`config.mk`:
```
export PLATFORM = asap7
export DESIGN_NAME = vram_arbiter
export DESIGN_NICKNAME = d
export VERILOG_FILES = /design/src/rtl/vram_arbiter.sv
export SDC_FILE = /design/constraint.sdc
export NUM_CORES = 1
export LEC_CHECK = 0
export BUFFER_PORTS_ARGS = -buffer_cell BUFx4_ASAP7_75t_R
export CAP_MARGIN = 0
export CORE_ASPECT_RATIO = 0.5
export CORE_MARGIN = 1.2
export CORE_UTILIZATION = 62
export CORNER = TC
export DETAILED_ROUTE_END_ITERATION = 12
export PLACE_DENSITY = 0.82
export SYNTH_ARGS = -nofsm -noshare
export SYNTH_HDL_FRONTEND = slang
export SYNTH_SLANG_ARGS = --single-unit
```
`constraint.sdc`:
```
# times in ps, capacitances in fF
create_clock -name clk -period 560 [get_ports clk]
set_input_delay 28 -clock clk [delete_from_list [all_inputs] [get_ports clk]]
set_output_delay 28 -clock clk [all_outputs]
set_load 2 [all_outputs]
```
`src/rtl/vram_arbiter.sv`:
```
// Arbitrates one single-port VRAM between 4x-scaled scanout fetches and a CPU port
// whose writes are posted into a FIFO and retired during blanking.
module vram_arbiter #(
   parameter int unsigned H_ACTIVE            = 640,
   parameter int unsigned V_ACTIVE            = 480,
   parameter int unsigned FB_WIDTH            = 160,
   parameter int unsigned ADDR_WIDTH          = 15,
   parameter int unsigned WFIFO_DEPTH         = 16,
   parameter int unsigned WRITE_IN_BLANK_ONLY = 1
) (
   input  logic                  clk,
   input  logic                  reset_n,
   input  logic [9:0]            hpos,
   input  logic [9:0]            vpos,
   input  logic                  cpu_req,
   input  logic                  cpu_we,
   input  logic [ADDR_WIDTH-1:0] cpu_addr,
   input  logic [7:0]            cpu_wdata,
   output logic                  cpu_ack,
   output logic [7:0]            cpu_rdata,
   output logic                  wfifo_full,
   output logic [ADDR_WIDTH-1:0] mem_addr,
   output logic                  mem_we,
   output logic [7:0]            mem_wdata,
   input  logic [7:0]            mem_rdata,
   output logic [7:0]            pix_index,
   output logic                  pix_valid
);

   localparam int unsigned PTR_W = $clog2(WFIFO_DEPTH);
   localparam int unsigned CNT_W = PTR_W + 1;

   logic [ADDR_WIDTH-1:0] r_fifo_addr [WFIFO_DEPTH];
   logic [7:0]            r_fifo_data [WFIFO_DEPTH];
   logic [PTR_W-1:0]      r_wr_ptr;
   logic [PTR_W-1:0]      r_rd_ptr;
   logic [CNT_W-1:0]      r_count;
   logic                  r_ack;
   logic                  r_rd_ack;
   logic [ADDR_WIDTH-1:0] r_last_addr;
   logic                  r_fetch_d1;
   logic                  r_act_d1;
   logic                  r_act_d2;
   logic [7:0]            r_pix;

   logic                  w_active;
   logic                  w_vid_slot;
   logic [ADDR_WIDTH-1:0] w_vaddr;
   logic                  w_fifo_empty;
   logic                  w_full;
   logic                  w_rd_issue;
   logic                  w_retire;
   logic                  w_push;
   logic                  w_issue;

   assign w_active     = (hpos < 10'(H_ACTIVE)) && (vpos < 10'(V_ACTIVE));
   assign w_vid_slot   = reset_n && w_active && (hpos[1:0] == 2'b00);
   assign w_vaddr      = ADDR_WIDTH'(vpos[9:2]) * ADDR_WIDTH'(FB_WIDTH) + ADDR_WIDTH'(hpos[9:2]);
   assign w_fifo_empty = (r_count == '0);
   assign w_full       = (r_count == CNT_W'(WFIFO_DEPTH));

   // Slot priority: video fetch, then CPU read (only with no posted writes), then write retire
   assign w_rd_issue = reset_n && !w_vid_slot && cpu_req && !cpu_we && w_fifo_empty && !r_ack;
   assign w_retire   = reset_n && !w_vid_slot && !w_fifo_empty &&
                       (!w_active || (WRITE_IN_BLANK_ONLY == 0));
   assign w_push     = reset_n && cpu_req && cpu_we && !w_full && !r_ack;
   assign w_issue    = w_vid_slot || w_rd_issue || w_retire;

   always_comb begin
      mem_addr  = r_last_addr;
      mem_we    = 1'b0;
      mem_wdata = '0;
      if (w_vid_slot) begin
         mem_addr = w_vaddr;
      end else if (w_rd_issue) begin
         mem_addr = cpu_addr;
      end else if (w_retire) begin
         mem_addr  = r_fifo_addr[r_rd_ptr];
         mem_we    = 1'b1;
         mem_wdata = r_fifo_data[r_rd_ptr];
      end
   end

   // Posted-write storage; validity is tracked by the pointers and count alone
   always_ff @(posedge clk) begin
      if (w_push) begin
         r_fifo_addr[r_wr_ptr] <= cpu_addr;
         r_fifo_data[r_wr_ptr] <= cpu_wdata;
      end
   end

   always_ff @(posedge clk or negedge reset_n) begin
      if (!reset_n) begin
         r_wr_ptr    <= '0;
         r_rd_ptr    <= '0;
         r_count     <= '0;
         r_ack       <= 1'b0;
         r_rd_ack    <= 1'b0;
         r_last_addr <= '0;
         r_fetch_d1  <= 1'b0;
         r_act_d1    <= 1'b0;
         r_act_d2    <= 1'b0;
         r_pix       <= '0;
      end else begin
         if (w_push) begin
            r_wr_ptr <= r_wr_ptr + PTR_W'(1);
         end
         if (w_retire) begin
            r_rd_ptr <= r_rd_ptr + PTR_W'(1);
         end
         if (w_push && !w_retire) begin
            r_count <= r_count + CNT_W'(1);
         end else if (w_retire && !w_push) begin
            r_count <= r_count - CNT_W'(1);
         end
         r_ack    <= w_push || w_rd_issue;
         r_rd_ack <= w_rd_issue;
         if (w_issue) begin
            r_last_addr <= mem_addr;
         end
         // RAM data for a fetch lands one cycle later and is captured on the following edge
         r_fetch_d1 <= w_vid_slot;
         if (r_fetch_d1) begin
            r_pix <= mem_rdata;
         end
         r_act_d1 <= w_active;
         r_act_d2 <= r_act_d1;
      end
   end

   assign cpu_ack    = r_ack;
   assign cpu_rdata  = r_rd_ack ? mem_rdata : '0;
   assign wfifo_full = w_full;
   assign pix_index  = r_pix;
   assign pix_valid  = r_act_d2;

endmodule

```
`asap7_excerpts/config.mk`:
```
# Excerpt of asap7/config.mk
# A value set with ?= is a default, which the design's own settings replace.
export DONT_USE_CELLS          = *x1p*_ASAP7* *xp*_ASAP7*
export DONT_USE_CELLS          += SDF* ICG*
export IO_PLACER_H             ?= M4
export IO_PLACER_V             ?= M5
export MIN_ROUTING_LAYER       ?= M2
export MIN_CLK_ROUTING_LAYER   ?= M4
export MAX_ROUTING_LAYER       ?= M7
```
`asap7_excerpts/tech.lef`:
```
# Excerpt of asap7/lef/asap7_tech_1x_201209.lef
LAYER M1
  TYPE ROUTING ;
  DIRECTION VERTICAL ;
  PITCH 0.036 ;
  WIDTH 0.018 ;
END M1
LAYER M2
  TYPE ROUTING ;
  DIRECTION HORIZONTAL ;
  WIDTH 0.018 ;
  PITCH 0.045 0.036 ;
END M2
LAYER M3
  TYPE ROUTING ;
  DIRECTION VERTICAL ;
  PITCH 0.036 ;
  WIDTH 0.018 ;
END M3
LAYER M4
  TYPE ROUTING ;
  DIRECTION HORIZONTAL ;
  PITCH 0.048 ;
  WIDTH 0.024 ;
END M4
LAYER M5
  TYPE ROUTING ;
  DIRECTION VERTICAL ;
  PITCH 0.048 ;
  WIDTH 0.024 ;
END M5
LAYER M6
  TYPE ROUTING ;
  DIRECTION HORIZONTAL ;
  PITCH 0.064 ;
  WIDTH 0.032 ;
END M6
LAYER M7
  TYPE ROUTING ;
  DIRECTION VERTICAL ;
  PITCH 0.064 ;
  WIDTH 0.032 ;
  TYPE ROUTING ;
  DIRECTION VERTICAL ;
END M7
# Excerpt of asap7/lef/asap7sc7p5t_28_R_1x_220121a.lef
SITE asap7sc7p5t
  CLASS CORE ;
  SIZE 0.054 BY 0.270 ;
END asap7sc7p5t
```
`asap7_excerpts/setRC.tcl`:
```
# Excerpt of asap7/setRC.tcl
# Resistance in kohm and capacitance in fF, per um of wire. Final timing uses extracted values instead.
set_layer_rc -layer M2 -resistance 4.62311E-02 -capacitance 1.84542E-01
set_layer_rc -layer M3 -resistance 3.63251E-02 -capacitance 1.53955E-01
set_layer_rc -layer M4 -resistance 2.03083E-02 -capacitance 1.89434E-01
set_layer_rc -layer M5 -resistance 1.93005E-02 -capacitance 1.71593E-01
set_layer_rc -layer M6 -resistance 1.18619E-02 -capacitance 1.76146E-01
set_layer_rc -layer M7 -resistance 1.25311E-02 -capacitance 1.47030E-01
set_wire_rc -signal -resistance 3.23151E-02 -capacitance 1.73323E-01
set_wire_rc -clock -resistance 5.13971E-02 -capacitance 1.44549E-01
```
`asap7_excerpts/cells.lib`:
```
/* Parts of the Liberty data used for synthesis and timing (excerpt, values as in the source).
   Cells: for some kinds of gate, the type with the most instances after synthesis of the first run.
   Some cells of the worst setup path after layout of the first run are included. Delay tables are
   given for some arcs of that path, cut to the rows and columns near its slews and loads. Of an
   arc's conditions, only those that set its delay on the path are kept. Further tables are
   examples, with their first few index points only. All files have the units and conditions of the
   first. Everything else is left out. */
/* asap7/lib/NLDM/asap7sc7p5t_AO_RVT_TT_nldm_211120.lib.gz */
library (asap7sc7p5t_AO_RVT_TT_nldm_211120) {
  delay_model : table_lookup;
  capacitive_load_unit (1,ff);
  leakage_power_unit : "1pW";
  time_unit : "1ps";
  voltage_unit : "1V";
  nom_temperature : 25;
  nom_voltage : 0.7;
  operating_conditions (PVT_0P7V_25C) {
    process : 1;
    temperature : 25;
    voltage : 0.7;
  }
  lu_table_template (delay_template_7x7_x1) {
    variable_1 : input_net_transition;
    variable_2 : total_output_net_capacitance;
  }
  cell (AO21x1_ASAP7_75t_R) {
    area : 0.08748;
    leakage_power () {
      value : 121.333;
    }
    pin (Y) {
      direction : output;
      function : "(A1 * A2) + (B)";
    }
    pin (A1) {
      direction : input;
      capacitance : 0.556025;
      rise_capacitance : 0.556025;
      fall_capacitance : 0.547479;
    }
    pin (A2) {
      direction : input;
      capacitance : 0.57002;
      rise_capacitance : 0.57002;
      fall_capacitance : 0.56961;
    }
    pin (B) {
      direction : input;
      capacitance : 0.570737;
      rise_capacitance : 0.56451;
      fall_capacitance : 0.570737;
    }
  }
  cell (AOI22x1_ASAP7_75t_R) {
    area : 0.1458;
    pin (Y) {
      direction : output;
      function : "(!A1 * !B1) + (!A1 * !B2) + (!A2 * !B1) + (!A2 * !B2)";
      timing () {
        related_pin : "B1";
        timing_sense : negative_unate;
        timing_type : combinational;
        when : "(!A1 * !A2 * B2)";
        cell_fall (delay_template_7x7_x1) {
          index_1 ("10, 20, 40, 80");
          index_2 ("0.72, 1.44");
          values ( \
            "10.4471, 12.5551", \
            "12.573, 14.8479", \
            "15.7665, 18.4897", \
            "20.3931, 23.8325" \
          );
        }
      }
    }
    pin (A1) {
      direction : input;
      capacitance : 1.07125;
      rise_capacitance : 1.07125;
      fall_capacitance : 1.05369;
    }
    pin (A2) {
      direction : input;
      capacitance : 1.20547;
      rise_capacitance : 1.20541;
      fall_capacitance : 1.20547;
    }
    pin (B1) {
      direction : input;
      capacitance : 0.977455;
      rise_capacitance : 0.977455;
      fall_capacitance : 0.976512;
    }
    pin (B2) {
      direction : input;
      capacitance : 1.12135;
      rise_capacitance : 1.10734;
      fall_capacitance : 1.12135;
    }
  }
}
/* asap7/lib/NLDM/asap7sc7p5t_INVBUF_RVT_TT_nldm_220122.lib.gz */
library (asap7sc7p5t_INVBUF_RVT_TT_nldm_211120) {
  lu_table_template (delay_template_7x7_x1) {
    variable_1 : input_net_transition;
    variable_2 : total_output_net_capacitance;
  }
  cell (BUFx4_ASAP7_75t_R) {
    area : 0.10206;
    pin (Y) {
      direction : output;
      function : "A";
      timing () {
        related_pin : "A";
        timing_sense : positive_unate;
        timing_type : combinational;
        cell_fall (delay_template_7x7_x1) {
          index_1 ("20, 40, 80");
          index_2 ("2.88, 5.76");
          values ( \
            "31.4725, 35.1102", \
            "38.9116, 42.5448", \
            "50.9699, 54.8296" \
          );
        }
      }
    }
    pin (A) {
      direction : input;
      capacitance : 0.538751;
      rise_capacitance : 0.538751;
      fall_capacitance : 0.538594;
    }
  }
  cell (INVx1_ASAP7_75t_R) {
    area : 0.04374;
    leakage_power () {
      value : 51.1588;
    }
    pin (Y) {
      direction : output;
      function : "!A";
    }
    pin (A) {
      direction : input;
      capacitance : 0.619928;
      rise_capacitance : 0.619928;
      fall_capacitance : 0.619647;
    }
  }
}
/* asap7/lib/NLDM/asap7sc7p5t_OA_RVT_TT_nldm_211120.lib.gz */
library (asap7sc7p5t_OA_RVT_TT_nldm_211120) {
  lu_table_template (delay_template_7x7_x1) {
    variable_1 : input_net_transition;
    variable_2 : total_output_net_capacitance;
  }
  cell (OA211x2_ASAP7_75t_R) {
    area : 0.11664;
    pin (Y) {
      direction : output;
      function : "(A1 * B * C) + (A2 * B * C)";
      timing () {
        related_pin : "B";
        timing_sense : positive_unate;
        timing_type : combinational;
        when : "(A1 * A2 * C)";
        cell_fall (delay_template_7x7_x1) {
          index_1 ("80, 160, 320");
          index_2 ("1.44, 2.88, 5.76");
          values ( \
            "61.6576, 65.7377, 72.195", \
            "82.877, 87.5061, 94.5731", \
            "113.474, 118.779, 126.622" \
          );
        }
      }
    }
    pin (A1) {
      direction : input;
      capacitance : 0.488092;
      rise_capacitance : 0.483123;
      fall_capacitance : 0.488092;
    }
    pin (A2) {
      direction : input;
      capacitance : 0.516908;
      rise_capacitance : 0.516651;
      fall_capacitance : 0.516908;
    }
    pin (B) {
      direction : input;
      capacitance : 0.393812;
      rise_capacitance : 0.393812;
      fall_capacitance : 0.387549;
    }
    pin (C) {
      direction : input;
      capacitance : 0.404454;
      rise_capacitance : 0.404454;
      fall_capacitance : 0.395856;
    }
  }
}
/* asap7/lib/NLDM/asap7sc7p5t_SEQ_RVT_TT_nldm_220123.lib */
library (asap7sc7p5t_SEQ_RVT_TT_nldm_220123) {
  lu_table_template (delay_template_7x7) {
    variable_1 : input_net_transition;
    variable_2 : total_output_net_capacitance;
  }
  power_lut_template (passive_power_template_7x1) {
    variable_1 : input_transition_time;
  }
  cell (DFFASRHQNx1_ASAP7_75t_R) {
    area : 0.37908;
    pin (QN) {
      direction : output;
      function : "IQN";
      timing () {
        related_pin : "CLK";
        timing_sense : non_unate;
        timing_type : rising_edge;
        cell_fall (delay_template_7x7) {
          index_1 ("20, 40");
          index_2 ("0.72, 1.44, 2.88");
          values ( \
            "57.3852, 63.2169, 72.3062", \
            "63.0432, 68.8819, 77.9739" \
          );
        }
      }
    }
    pin (CLK) {
      direction : input;
      capacitance : 0.462899;
      rise_capacitance : 0.462899;
      fall_capacitance : 0.461096;
    }
    pin (D) {
      direction : input;
      capacitance : 0.561679;
      rise_capacitance : 0.561679;
      fall_capacitance : 0.558755;
    }
    pin (RESETN) {
      direction : input;
      capacitance : 0.73979;
      rise_capacitance : 0.73979;
      fall_capacitance : 0.737324;
    }
    pin (SETN) {
      direction : input;
      capacitance : 1.07945;
      rise_capacitance : 1.07724;
      fall_capacitance : 1.07945;
    }
    ff (IQN,IQNN) {
      clear : "!SETN";
      clocked_on : "CLK";
      next_state : "!D";
      preset : "!RESETN";
    }
  }
  cell (DFFHQNx1_ASAP7_75t_R) {
    area : 0.2916;
    leakage_power () {
      value : 229.737;
    }
    pin (QN) {
      direction : output;
      function : "IQN";
    }
    pin (CLK) {
      direction : input;
      capacitance : 0.474736;
      rise_capacitance : 0.474467;
      fall_capacitance : 0.474736;
      internal_power () {
        when : "(!D * !QN)";
        fall_power (passive_power_template_7x1) {
          index_1 ("5, 10");
          values ( \
            "0.573837, 0.570405" \
          );
        }
      }
    }
    pin (D) {
      direction : input;
      capacitance : 0.558822;
      rise_capacitance : 0.558822;
      fall_capacitance : 0.555706;
    }
    ff (IQN,IQNN) {
      clocked_on : "CLK";
      next_state : "!D";
    }
  }
}
/* asap7/lib/NLDM/asap7sc7p5t_SIMPLE_RVT_TT_nldm_211120.lib.gz */
library (asap7sc7p5t_SIMPLE_RVT_TT_nldm_211120) {
  lu_table_template (delay_template_7x7_x1) {
    variable_1 : input_net_transition;
    variable_2 : total_output_net_capacitance;
  }
  power_lut_template (power_template_7x7_x1) {
    variable_1 : input_transition_time;
    variable_2 : total_output_net_capacitance;
  }
  cell (AND3x1_ASAP7_75t_R) {
    area : 0.08748;
    pin (Y) {
      direction : output;
      function : "(A * B * C)";
      timing () {
        related_pin : "C";
        timing_sense : positive_unate;
        timing_type : combinational;
        cell_fall (delay_template_7x7_x1) {
          index_1 ("10, 20");
          index_2 ("0.72, 1.44");
          values ( \
            "17.0598, 19.7513", \
            "20.4921, 23.1757" \
          );
        }
      }
    }
    pin (A) {
      direction : input;
      capacitance : 0.589755;
      rise_capacitance : 0.589102;
      fall_capacitance : 0.589755;
    }
    pin (B) {
      direction : input;
      capacitance : 0.553015;
      rise_capacitance : 0.553015;
      fall_capacitance : 0.541101;
    }
    pin (C) {
      direction : input;
      capacitance : 0.55229;
      rise_capacitance : 0.55229;
      fall_capacitance : 0.539277;
    }
  }
  cell (NAND2x1_ASAP7_75t_R) {
    area : 0.08748;
    leakage_power () {
      value : 91.2355;
    }
    pin (Y) {
      direction : output;
      function : "(!A) + (!B)";
      internal_power () {
        related_pin : "B";
        rise_power (power_template_7x7_x1) {
          index_1 ("5, 10");
          index_2 ("0.72, 1.44");
          values ( \
            "0.193895, 0.201608", \
            "0.186267, 0.19231" \
          );
        }
      }
    }
    pin (A) {
      direction : input;
      capacitance : 0.990183;
      rise_capacitance : 0.990183;
      fall_capacitance : 0.953971;
    }
    pin (B) {
      direction : input;
      capacitance : 0.990331;
      rise_capacitance : 0.988843;
      fall_capacitance : 0.990331;
    }
  }
  cell (NOR2x1_ASAP7_75t_R) {
    area : 0.08748;
    leakage_power () {
      value : 82.0628;
    }
    pin (Y) {
      direction : output;
      function : "(!A * !B)";
    }
    pin (A) {
      direction : input;
      capacitance : 1.00136;
      rise_capacitance : 0.963743;
      fall_capacitance : 1.00136;
    }
    pin (B) {
      direction : input;
      capacitance : 1.01718;
      rise_capacitance : 1.01718;
      fall_capacitance : 1.01471;
    }
  }
}
```
Use of the excerpt's cells after synthesis of the first run
- cells by type (cell type ; count ; total area (um2)):
    DFFHQNx1 ; 368 ; 107.309
    NAND2x1 ; 356 ; 31.143
    AO21x1 ; 258 ; 22.570
    NOR2x1 ; 217 ; 18.983
    INVx1 ; 215 ; 9.404
    OA211x2 ; 182 ; 21.228
    AND3x1 ; 48 ; 4.199
    DFFASRHQNx1 ; 41 ; 15.542
    AOI22x1 ; 3 ; 0.437
    other types (34) ; 613 ; 59.588
    all cells ; 2301 ; 290.404

Slew, load and delay along the final worst setup path of the first run
With extracted wires. A load is pins plus wire; the timer also models wire resistance, so a delay can differ from the table's value at that load.
- path type: flip-flop to output port
- launch clock arrival: 95.1 ps
- arc by arc (cell type ; arc ; edge in and out ; wire delay to the input (ps) ; input transition (ps) ; fanout ; load capacitance (fF) ; arc delay (ps) ; output arrival (ps)):
    DFFASRHQNx1 ; CLK->QN ; rise->fall ; 0.0 ; 24.0 ; 2 ; 2.59 ; 71.6 ; 166.7
    BUFx6f ; A->Y ; fall->fall ; 0.1 ; 36.5 ; 157 ; 124.03 ; 56.7 ; 223.5
    OA211x2 ; B->Y ; fall->fall ; 59.1 ; 243.3 ; 1 ; 0.61 ; 95.9 ; 378.5
    OR3x1 ; B->Y ; fall->fall ; 0.0 ; 20.2 ; 1 ; 0.58 ; 30.3 ; 408.9
    AND3x1 ; C->Y ; fall->fall ; 0.0 ; 12.2 ; 1 ; 0.78 ; 18.0 ; 426.9
    OR3x1 ; B->Y ; fall->fall ; 0.1 ; 10.4 ; 1 ; 2.56 ; 36.5 ; 463.5
    AOI22x1 ; B1->Y ; fall->rise ; 0.8 ; 26.2 ; 2 ; 2.13 ; 23.7 ; 488.0
    AOI22x1 ; B1->Y ; rise->fall ; 0.2 ; 31.8 ; 1 ; 0.69 ; 14.3 ; 502.6
    BUFx4 ; A->Y ; fall->fall ; 0.1 ; 25.8 ; 1 ; 2.34 ; 32.9 ; 535.5
- arrival: 535.8 ps
- data required time: 532.0 ps
- path slack: -3.8 ps

==> results.toml, run 1 <==
[finish]
final_util_pct = 67.4
area_growth_syn_to_layout_pct = 7.18
antennaDiodeCount = 0
drive_above_1_share_pct = 30.0
final_nets = 2459

[sta]
fin_ws_ps = -3.81
setup_violations = 3
setup_tns_ps = -9.03
finalHoldViolations = 0
rsz0062_at_grt = "false"
fin_crit_sh_pct = 101
final_max_slew_viol_count = 25
max_slew_margin_pct = -3.54
period_needed_ps = 564
clock_skew_ps = 10.8
worst_slew_pin_slew_ps = 331
fmax_ghz = 1.77

[floorplan]
die_y_microns = 17.7
coreArea_sq_um = 462
num_rows = 56
start_util_pct = 62.8
dieArea_sq_um = 584
pin_count = 98
die_x_microns = 33.0

[synth]
yosys-top-cells-count = "DFFHQNx1 (368), NAND2x1 (356), AO21x1 (258), NOR2x1 (217), INVx1 (215)"
ys_async_sr_fraction_pct = 10.0
synth_top_area_share_pct = 37.0
ys_warn_count = 1
yosys.area_share.simple_pct = 23.3
yosysUniqueCellTypes = 43
synth_most_common_cell = "DFFHQNx1"
synth_top_area_cell = "DFFHQNx1"
ys_top_cells_by_area = "DFFHQNx1 (37%), NAND2x1 (11%), AO21x1 (7.8%)"
synth-xor-area-share_pct = 1.50
synth_comb_area_leader = "compound AO/OA/AOI/OAI gates"
synthCells = 2301
synth.avg_cell_area_sq_um = 0.126
synth_compound_area_share_pct = 24.1
yosysSeqAreaShare_pct = 42.3
ys_seq_elements = 409
ys.flop_type = "DFFHQNx1"
synthAdderAreaFrac_pct = 0.442
syn_area_sq_um = 290

[clock_network]
clk_path_buf_depth = 3
root_buffer = "BUFx8"
clock_latency_ps = 96
h-tree-depth = 1
cts_tree = "built"
clk_pin_slew_ps = 24
clock_sinks = 409
cts_buffers = 20

[drt]
dr.pass1.iters = 4
dr.first_iter.drc_count = 500
finalWirelength_microns = 5700
wl_per_cell_microns = 2.23
antenna_left = 0
post-route-drc-count = 0
avgViaCountPerCell = 7.75
vias = 19800

[critical_path]
cp.arrival_ps = 536
startpoint_type = "register"
required_ps = 532
path_max_fanout = 157
path_class = "register to output pin"
cp-end-kind = "output pin"

[global_routing]
grt_pass1_vias = 17100
grt_start_max_net_pins = 164
grt_pass1_wl_microns = 8860
grt_overflow = 0
grt_usage_pct = 11.5

[power]
p_per_area_mw_per_mm2 = 13000
ir_worst_vdd_v = 0.00837
leakage_uw = 0.267

[min_path]
worst_hold_path_type = "input pin to register"

[run]
maxCapViolations = 0

[placement]
port-buffer-count = 95
gp_congestion = 0.553
pre_cts_slack_ps = 121
hpwl_microns = 3300

[run_status]
violations = "max-slew violations, negative setup slack"
status = "finished with violations"
flip-flops by register name, indices dropped and copies added, names as in the netlist:
name         cells
r_wr_ptr         4
r_count          5
r_rd_ptr         4
cpu_ack          1
r_last_addr     15
r_fetch_d1       1
pix_valid        1
r_fifo_data    128
r_act_d1         1
r_rd_ack         1
r_fifo_addr    240
pix_index        8
cell type report:
type,count,area [sq um]
tap,141,4.11
inverter,216,9.49
clock buffer,29,7.42
timing repair buffer,233,21.4
clock inverter,7,1.09
multi-input combinational,1478,143
tie,41,1.79
fill,2425,151
sequential,409,123
per-layer routing:
layer  wire length [microns]  GRT usage, %  vias up
M1                         -             -     7738
M2                      2180          29.4    10700
M3                      2740          23.2     1216
M4                       670          1.76      126
M5                       112          1.42        0
M6                         0             0        0
M7                         0             0        -
metrics by stage:
step	instances	total power (uW)	hold WS (ps)	instance area [sq um]
after floorplan	2341	3260	6.84	292
after global placement	2421	3430	47.1	295
after detailed placement	2421	3440	48.3	295
after CTS	2553	4020	2.24	311
after global routing	2554	4150	2.61	311
final	2554	4030	3.80	311
path summary, 6_finish.rpt:
check                       startpoint            endpoint  slack (ps)  depth (start not counted)
min                            hpos[1]     r_last_addr[14]           4                          4
max reg2reg                 r_count[0]  r_fifo_data[15][5]         123                          8
min in group asynchronous      reset_n            r_act_d1          11                          4
max in group asynchronous      reset_n        pix_index[1]         507                          4
max                        r_rd_ptr[1]        mem_addr[14]          -4                          8
min reg2reg                   r_act_d1           pix_valid          49                          1
cell families after synthesis:
family | Yosys count
simple gates | 765
compound gates | 679
buf+inv | 413
flops | 409
xor+xnor | 27
fa+ha+maj | 7
other cells | 1
repair_timing:
item / in CTS / in global routing
setup buffers: 0 / 1
hold buffers: 96 / 0
hold endpoints to repair: 429 / 0
endpoints found under the setup margin: 0 / 4
resized for setup: 0 / 6
critical path, stage by stage (launching register included):
cell	delay, ps
DFFASRHQNx1	72
BUFx6f	57
OA211x2	96
OR3x1	30
AND3x1	18
OR3x1	37
AOI22x1	24
AOI22x1	14
BUFx4	33
placed cells by master, fill, tap and decap left out, types with 48 or more instances in the layout:
master,n
BUFx2,99
OR3x1,88
DFFHQNx1,368
BUFx4,95
INVx1,213
OA211x2,182
AO21x1,258
OA21x2,190
NAND2x1,356
NOR2x1,217
AND3x1,48
where the power goes:
part | internal [uW] | switching, uW | leakage [uW] | total, uW
Combinational | 989 | 756 | 0.167 | 1750
Sequential | 1450 | 252 | 0.0881 | 1700
Clock | 284 | 299 | 0.0123 | 583
Total | 2720 | 1310 | 0.267 | 4030
Note: power is estimated with default switching activity, not from simulation.
==> run 2: changes to the inputs <==
--- a/config.mk
+++ b/config.mk
@@ -5,6 +5,7 @@
 export SDC_FILE = /design/constraint.sdc
 export NUM_CORES = 1
 export LEC_CHECK = 0
+export ABC_AREA = 1
 export BUFFER_PORTS_ARGS = -buffer_cell BUFx4_ASAP7_75t_R
 export CAP_MARGIN = 0
 export CORE_ASPECT_RATIO = 0.5
==> constraint.sdc (replaced) <==
# times in ps, capacitances in fF
create_clock -name clk -period 600 [get_ports clk]
set_input_delay 30 -clock clk [delete_from_list [all_inputs] [get_ports clk]]
set_output_delay 30 -clock clk [all_outputs]
set_load 2 [all_outputs]
==> run 2 against run 1 <==
  * The flow now finishes without violations
  * Critical path depth grew 3
  * Wire length rose by 3.4%
  * Area after synthesis shrank 3.9%
  * Clock skew down 0.44 ps
  * Sequential share of layout area increased by 1.9 points
  * Non-clock buffer count is 12 lower
  * Critical path type unchanged
  * Critical endpoint is now mem_addr[13]
==> results.toml, run 2 <==
[run_status]
status = "completed"

[synth]
synth.avg_cell_area_sq_um = 0.134
yosys-top-cells-count = "AO21x1 (575), NOR2x1 (419), DFFHQNx1 (368), BUFx2 (135), OA21x2 (119)"
syn_area_sq_um = 279
ys_top_cells_by_area = "DFFHQNx1 (38%), AO21x1 (18%), NOR2x1 (13%)"
ys.flop_type = "DFFHQNx1"
ys_seq_elements = 409
synth_most_common_cell = "AO21x1"
yosysUniqueCellTypes = 36
ys_warn_count = 1
yosysSeqAreaShare_pct = 44.0
synth_top_area_share_pct = 38.5
synth_top_area_cell = "DFFHQNx1"
ys_async_sr_fraction_pct = 10.0
synthCells = 2090

[drt]
wl_per_cell_microns = 2.52
post-route-drc-count = 0
dr.first_iter.drc_count = 516
dr_wl_m3_microns = 2620
avgViaCountPerCell = 8.10
wl_m2_microns = 2250
dr.pass1.iters = 4
highest_layer = "M5"
antenna_left = 0
m4_length_microns = 929
finalWirelength_microns = 5890
vias = 18900

[critical_path]
cp-end-kind = "output pin"
cp_slowest_cell = "DFFASRHQNx1"
required_ps = 570
r2r_cells = 9
crit_chain = "NOR2x1, INVx3, BUFx3, NOR2x1, OR3x1, OAI21x1, AO21x1, NAND2x1, AOI22x1, OAI21x1, BUFx4"
cp_slowest_stage_delay_ps = 114
reg2reg_from = "r_rd_ptr[1]"
crit_start = "r_rd_ptr[1]"
path_class = "register to output pin"
cp.arrival_ps = 546
startpoint_type = "register"
path_max_fanout = 27

[sta]
finalHoldViolations = 0
setup_tns_ps = 0
hold_ws_ps = 3.98
final_max_slew_viol_count = 0
fin_crit_sh_pct = 96.1
clock_skew_ps = 10.3
period_needed_ps = 576
fmax_ghz = 1.73
rsz0062_at_grt = "false"
worst_slew_pin_slew_ps = 255
setup_violations = 0
max_slew_margin_pct = 20.3

[placement]
gp_congestion = 0.562
hpwl_microns = 3380
port-buffer-count = 95

[clock_network]
clock_sinks = 409
clk_pin_slew_ps = 18
h-tree-depth = 1
cts_tree = "built"
clock_latency_ps = 95
clk_path_buf_depth = 3
cts_buffers = 20
root_buffer = "BUFx8"

[min_path]
min-delay-start = "cpu_addr[1]"
worst_hold_path_type = "input pin to register"
hold_depth = 5

[global_routing]
grt_usage_pct = 12.3
grt_start_max_net_pins = 95
grt_overflow = 0
grt_pass1_wl_microns = 8960
grt_pass1_vias = 16500

[finish]
mostFrequentLayoutCells = "AO21x1 (575), NOR2x1 (419), DFFHQNx1 (368)"
antennaDiodeCount = 0
regMostFlops = "r_fifo_addr"
largest_reg_flops = 240
final_nets = 2247
drive_above_1_share_pct = 21.2
top_regs = "r_fifo_addr x240, r_fifo_data x128, r_last_addr x15"
nFillCells = 2184
area_growth_syn_to_layout_pct = 6.34
mostFrequentLayoutCell = "AO21x1"

[power]
pwr-share-clk_pct = 13.4
leakage_uw = 0.240
swShare_pct = 33.3
power_uw = 3880
cellInternalPower_uw = 2590
combPwrFrac_pct = 43.9
ir_worst_vdd_v = 0.00603
p_sw_uw = 1300
p_per_area_mw_per_mm2 = 13100
seqPwrFrac_pct = 42.6

[floorplan]
dieArea_sq_um = 564
pin_count = 98
start_util_pct = 62.8
num_rows = 55
die_y_microns = 17.4
coreArea_sq_um = 444
die_x_microns = 32.4

[run]
maxCapViolations = 0
run 2: changes by cell type after synthesis, moves of 23 or more:
cell	previous run	this run
AO21x1	258	575
NAND2x1	356	39
NOR2x1	217	419
INVx1	215	54
OA211x2	182	22
OA21x2	190	119
OR3x1	88	36
BUFx2	176	135
AOI21x1	10	47
OAI21x1	8	33
AND3x1	48	25
run 2: layout make-up:
type	count	area, sq um	share of cell area, %
multi-input cells	1435	137	46.3
flip-flops and latches	409	123	41.4
repair buffers	221	19.9	6.70
clock buffers	31	7.13	2.40
well taps	138	4.02	1.36
inverters	59	2.74	0.924
tie cells	41	1.79	0.604
clock inverters	5	0.919	0.310
run 2: final timing paths:
kind / end / slack [ps]
worst max-delay path: mem_addr[13] / 24
worst min-delay path: r_last_addr[1] / 4
min in group asynchronous: r_rd_ptr[0] / 16
max in group asynchronous: r_last_addr[9] / 532
worst max register to register: r_last_addr[2] / 158
worst min register to register: pix_valid / 44
run 2: through the flow:
stage / worst slack, ps / utilization [%] / cells / cell area [sq um]
after floorplan: 256 / - / 2130 / 281
after global placement: 116 / 63.6 / 2221 / 283
after detailed placement: 115 / 63.6 / 2221 / 283
after CTS: 14.3 / 66.7 / 2335 / 296
after global routing: 4.60 / 66.8 / 2339 / 297
final: 23.6 / 66.8 / 2339 / 297
run 2: power by group through the flow:
stage / clock network (uW) / registers (uW) / logic [uW]
after floorplan: 0 / 1650 / 1490
after global placement: 0 / 1680 / 1670
after detailed placement: 0 / 1680 / 1680
after CTS: 522 / 1660 / 1700
after global routing: 544 / 1670 / 1780
final: 522 / 1660 / 1710
run 2: timing repair:
item | 4_1_cts | 5_1_grt
resized for setup | 0 | 1
setup endpoints to repair | 0 | 2
setup buffers | 0 | 0
hold endpoints to repair | 432 | 6
hold buffers | 78 | 4
run 2: logic make-up (layout without fill, tap and decap cells):
| group | after synthesis | count (layout) | synth area share [%] |
|---|---|---|---|
| compound gates | 846 | 846 | 29.4 |
| buf+inv | 245 | 316 | 6.72 |
| xor+xnor | 28 | 28 | 1.61 |
| other cells | 1 | 41 | 0.0157 |
| simple gates | 554 | 554 | 17.7 |
| flops | 409 | 409 | 44.0 |
| fa+ha+maj | 7 | 7 | 0.460 |
run 2: worst max-delay path, delay by kind of cell, from the launching register on:
kind	cells	cell delay [ps]
simple gates	4	115
buf+inv	3	133
flops	1	114
compound gates	4	80
run 2: per-layer routing:
layer | GRT usage [%] | vias up
M3 | 23.5 | 1368
M6 | 0 | 0
M7 | 0 | -
M1 | - | 7192
M4 | 2.95 | 84
M5 | 1.25 | 0
M2 | 32.5 | 10300
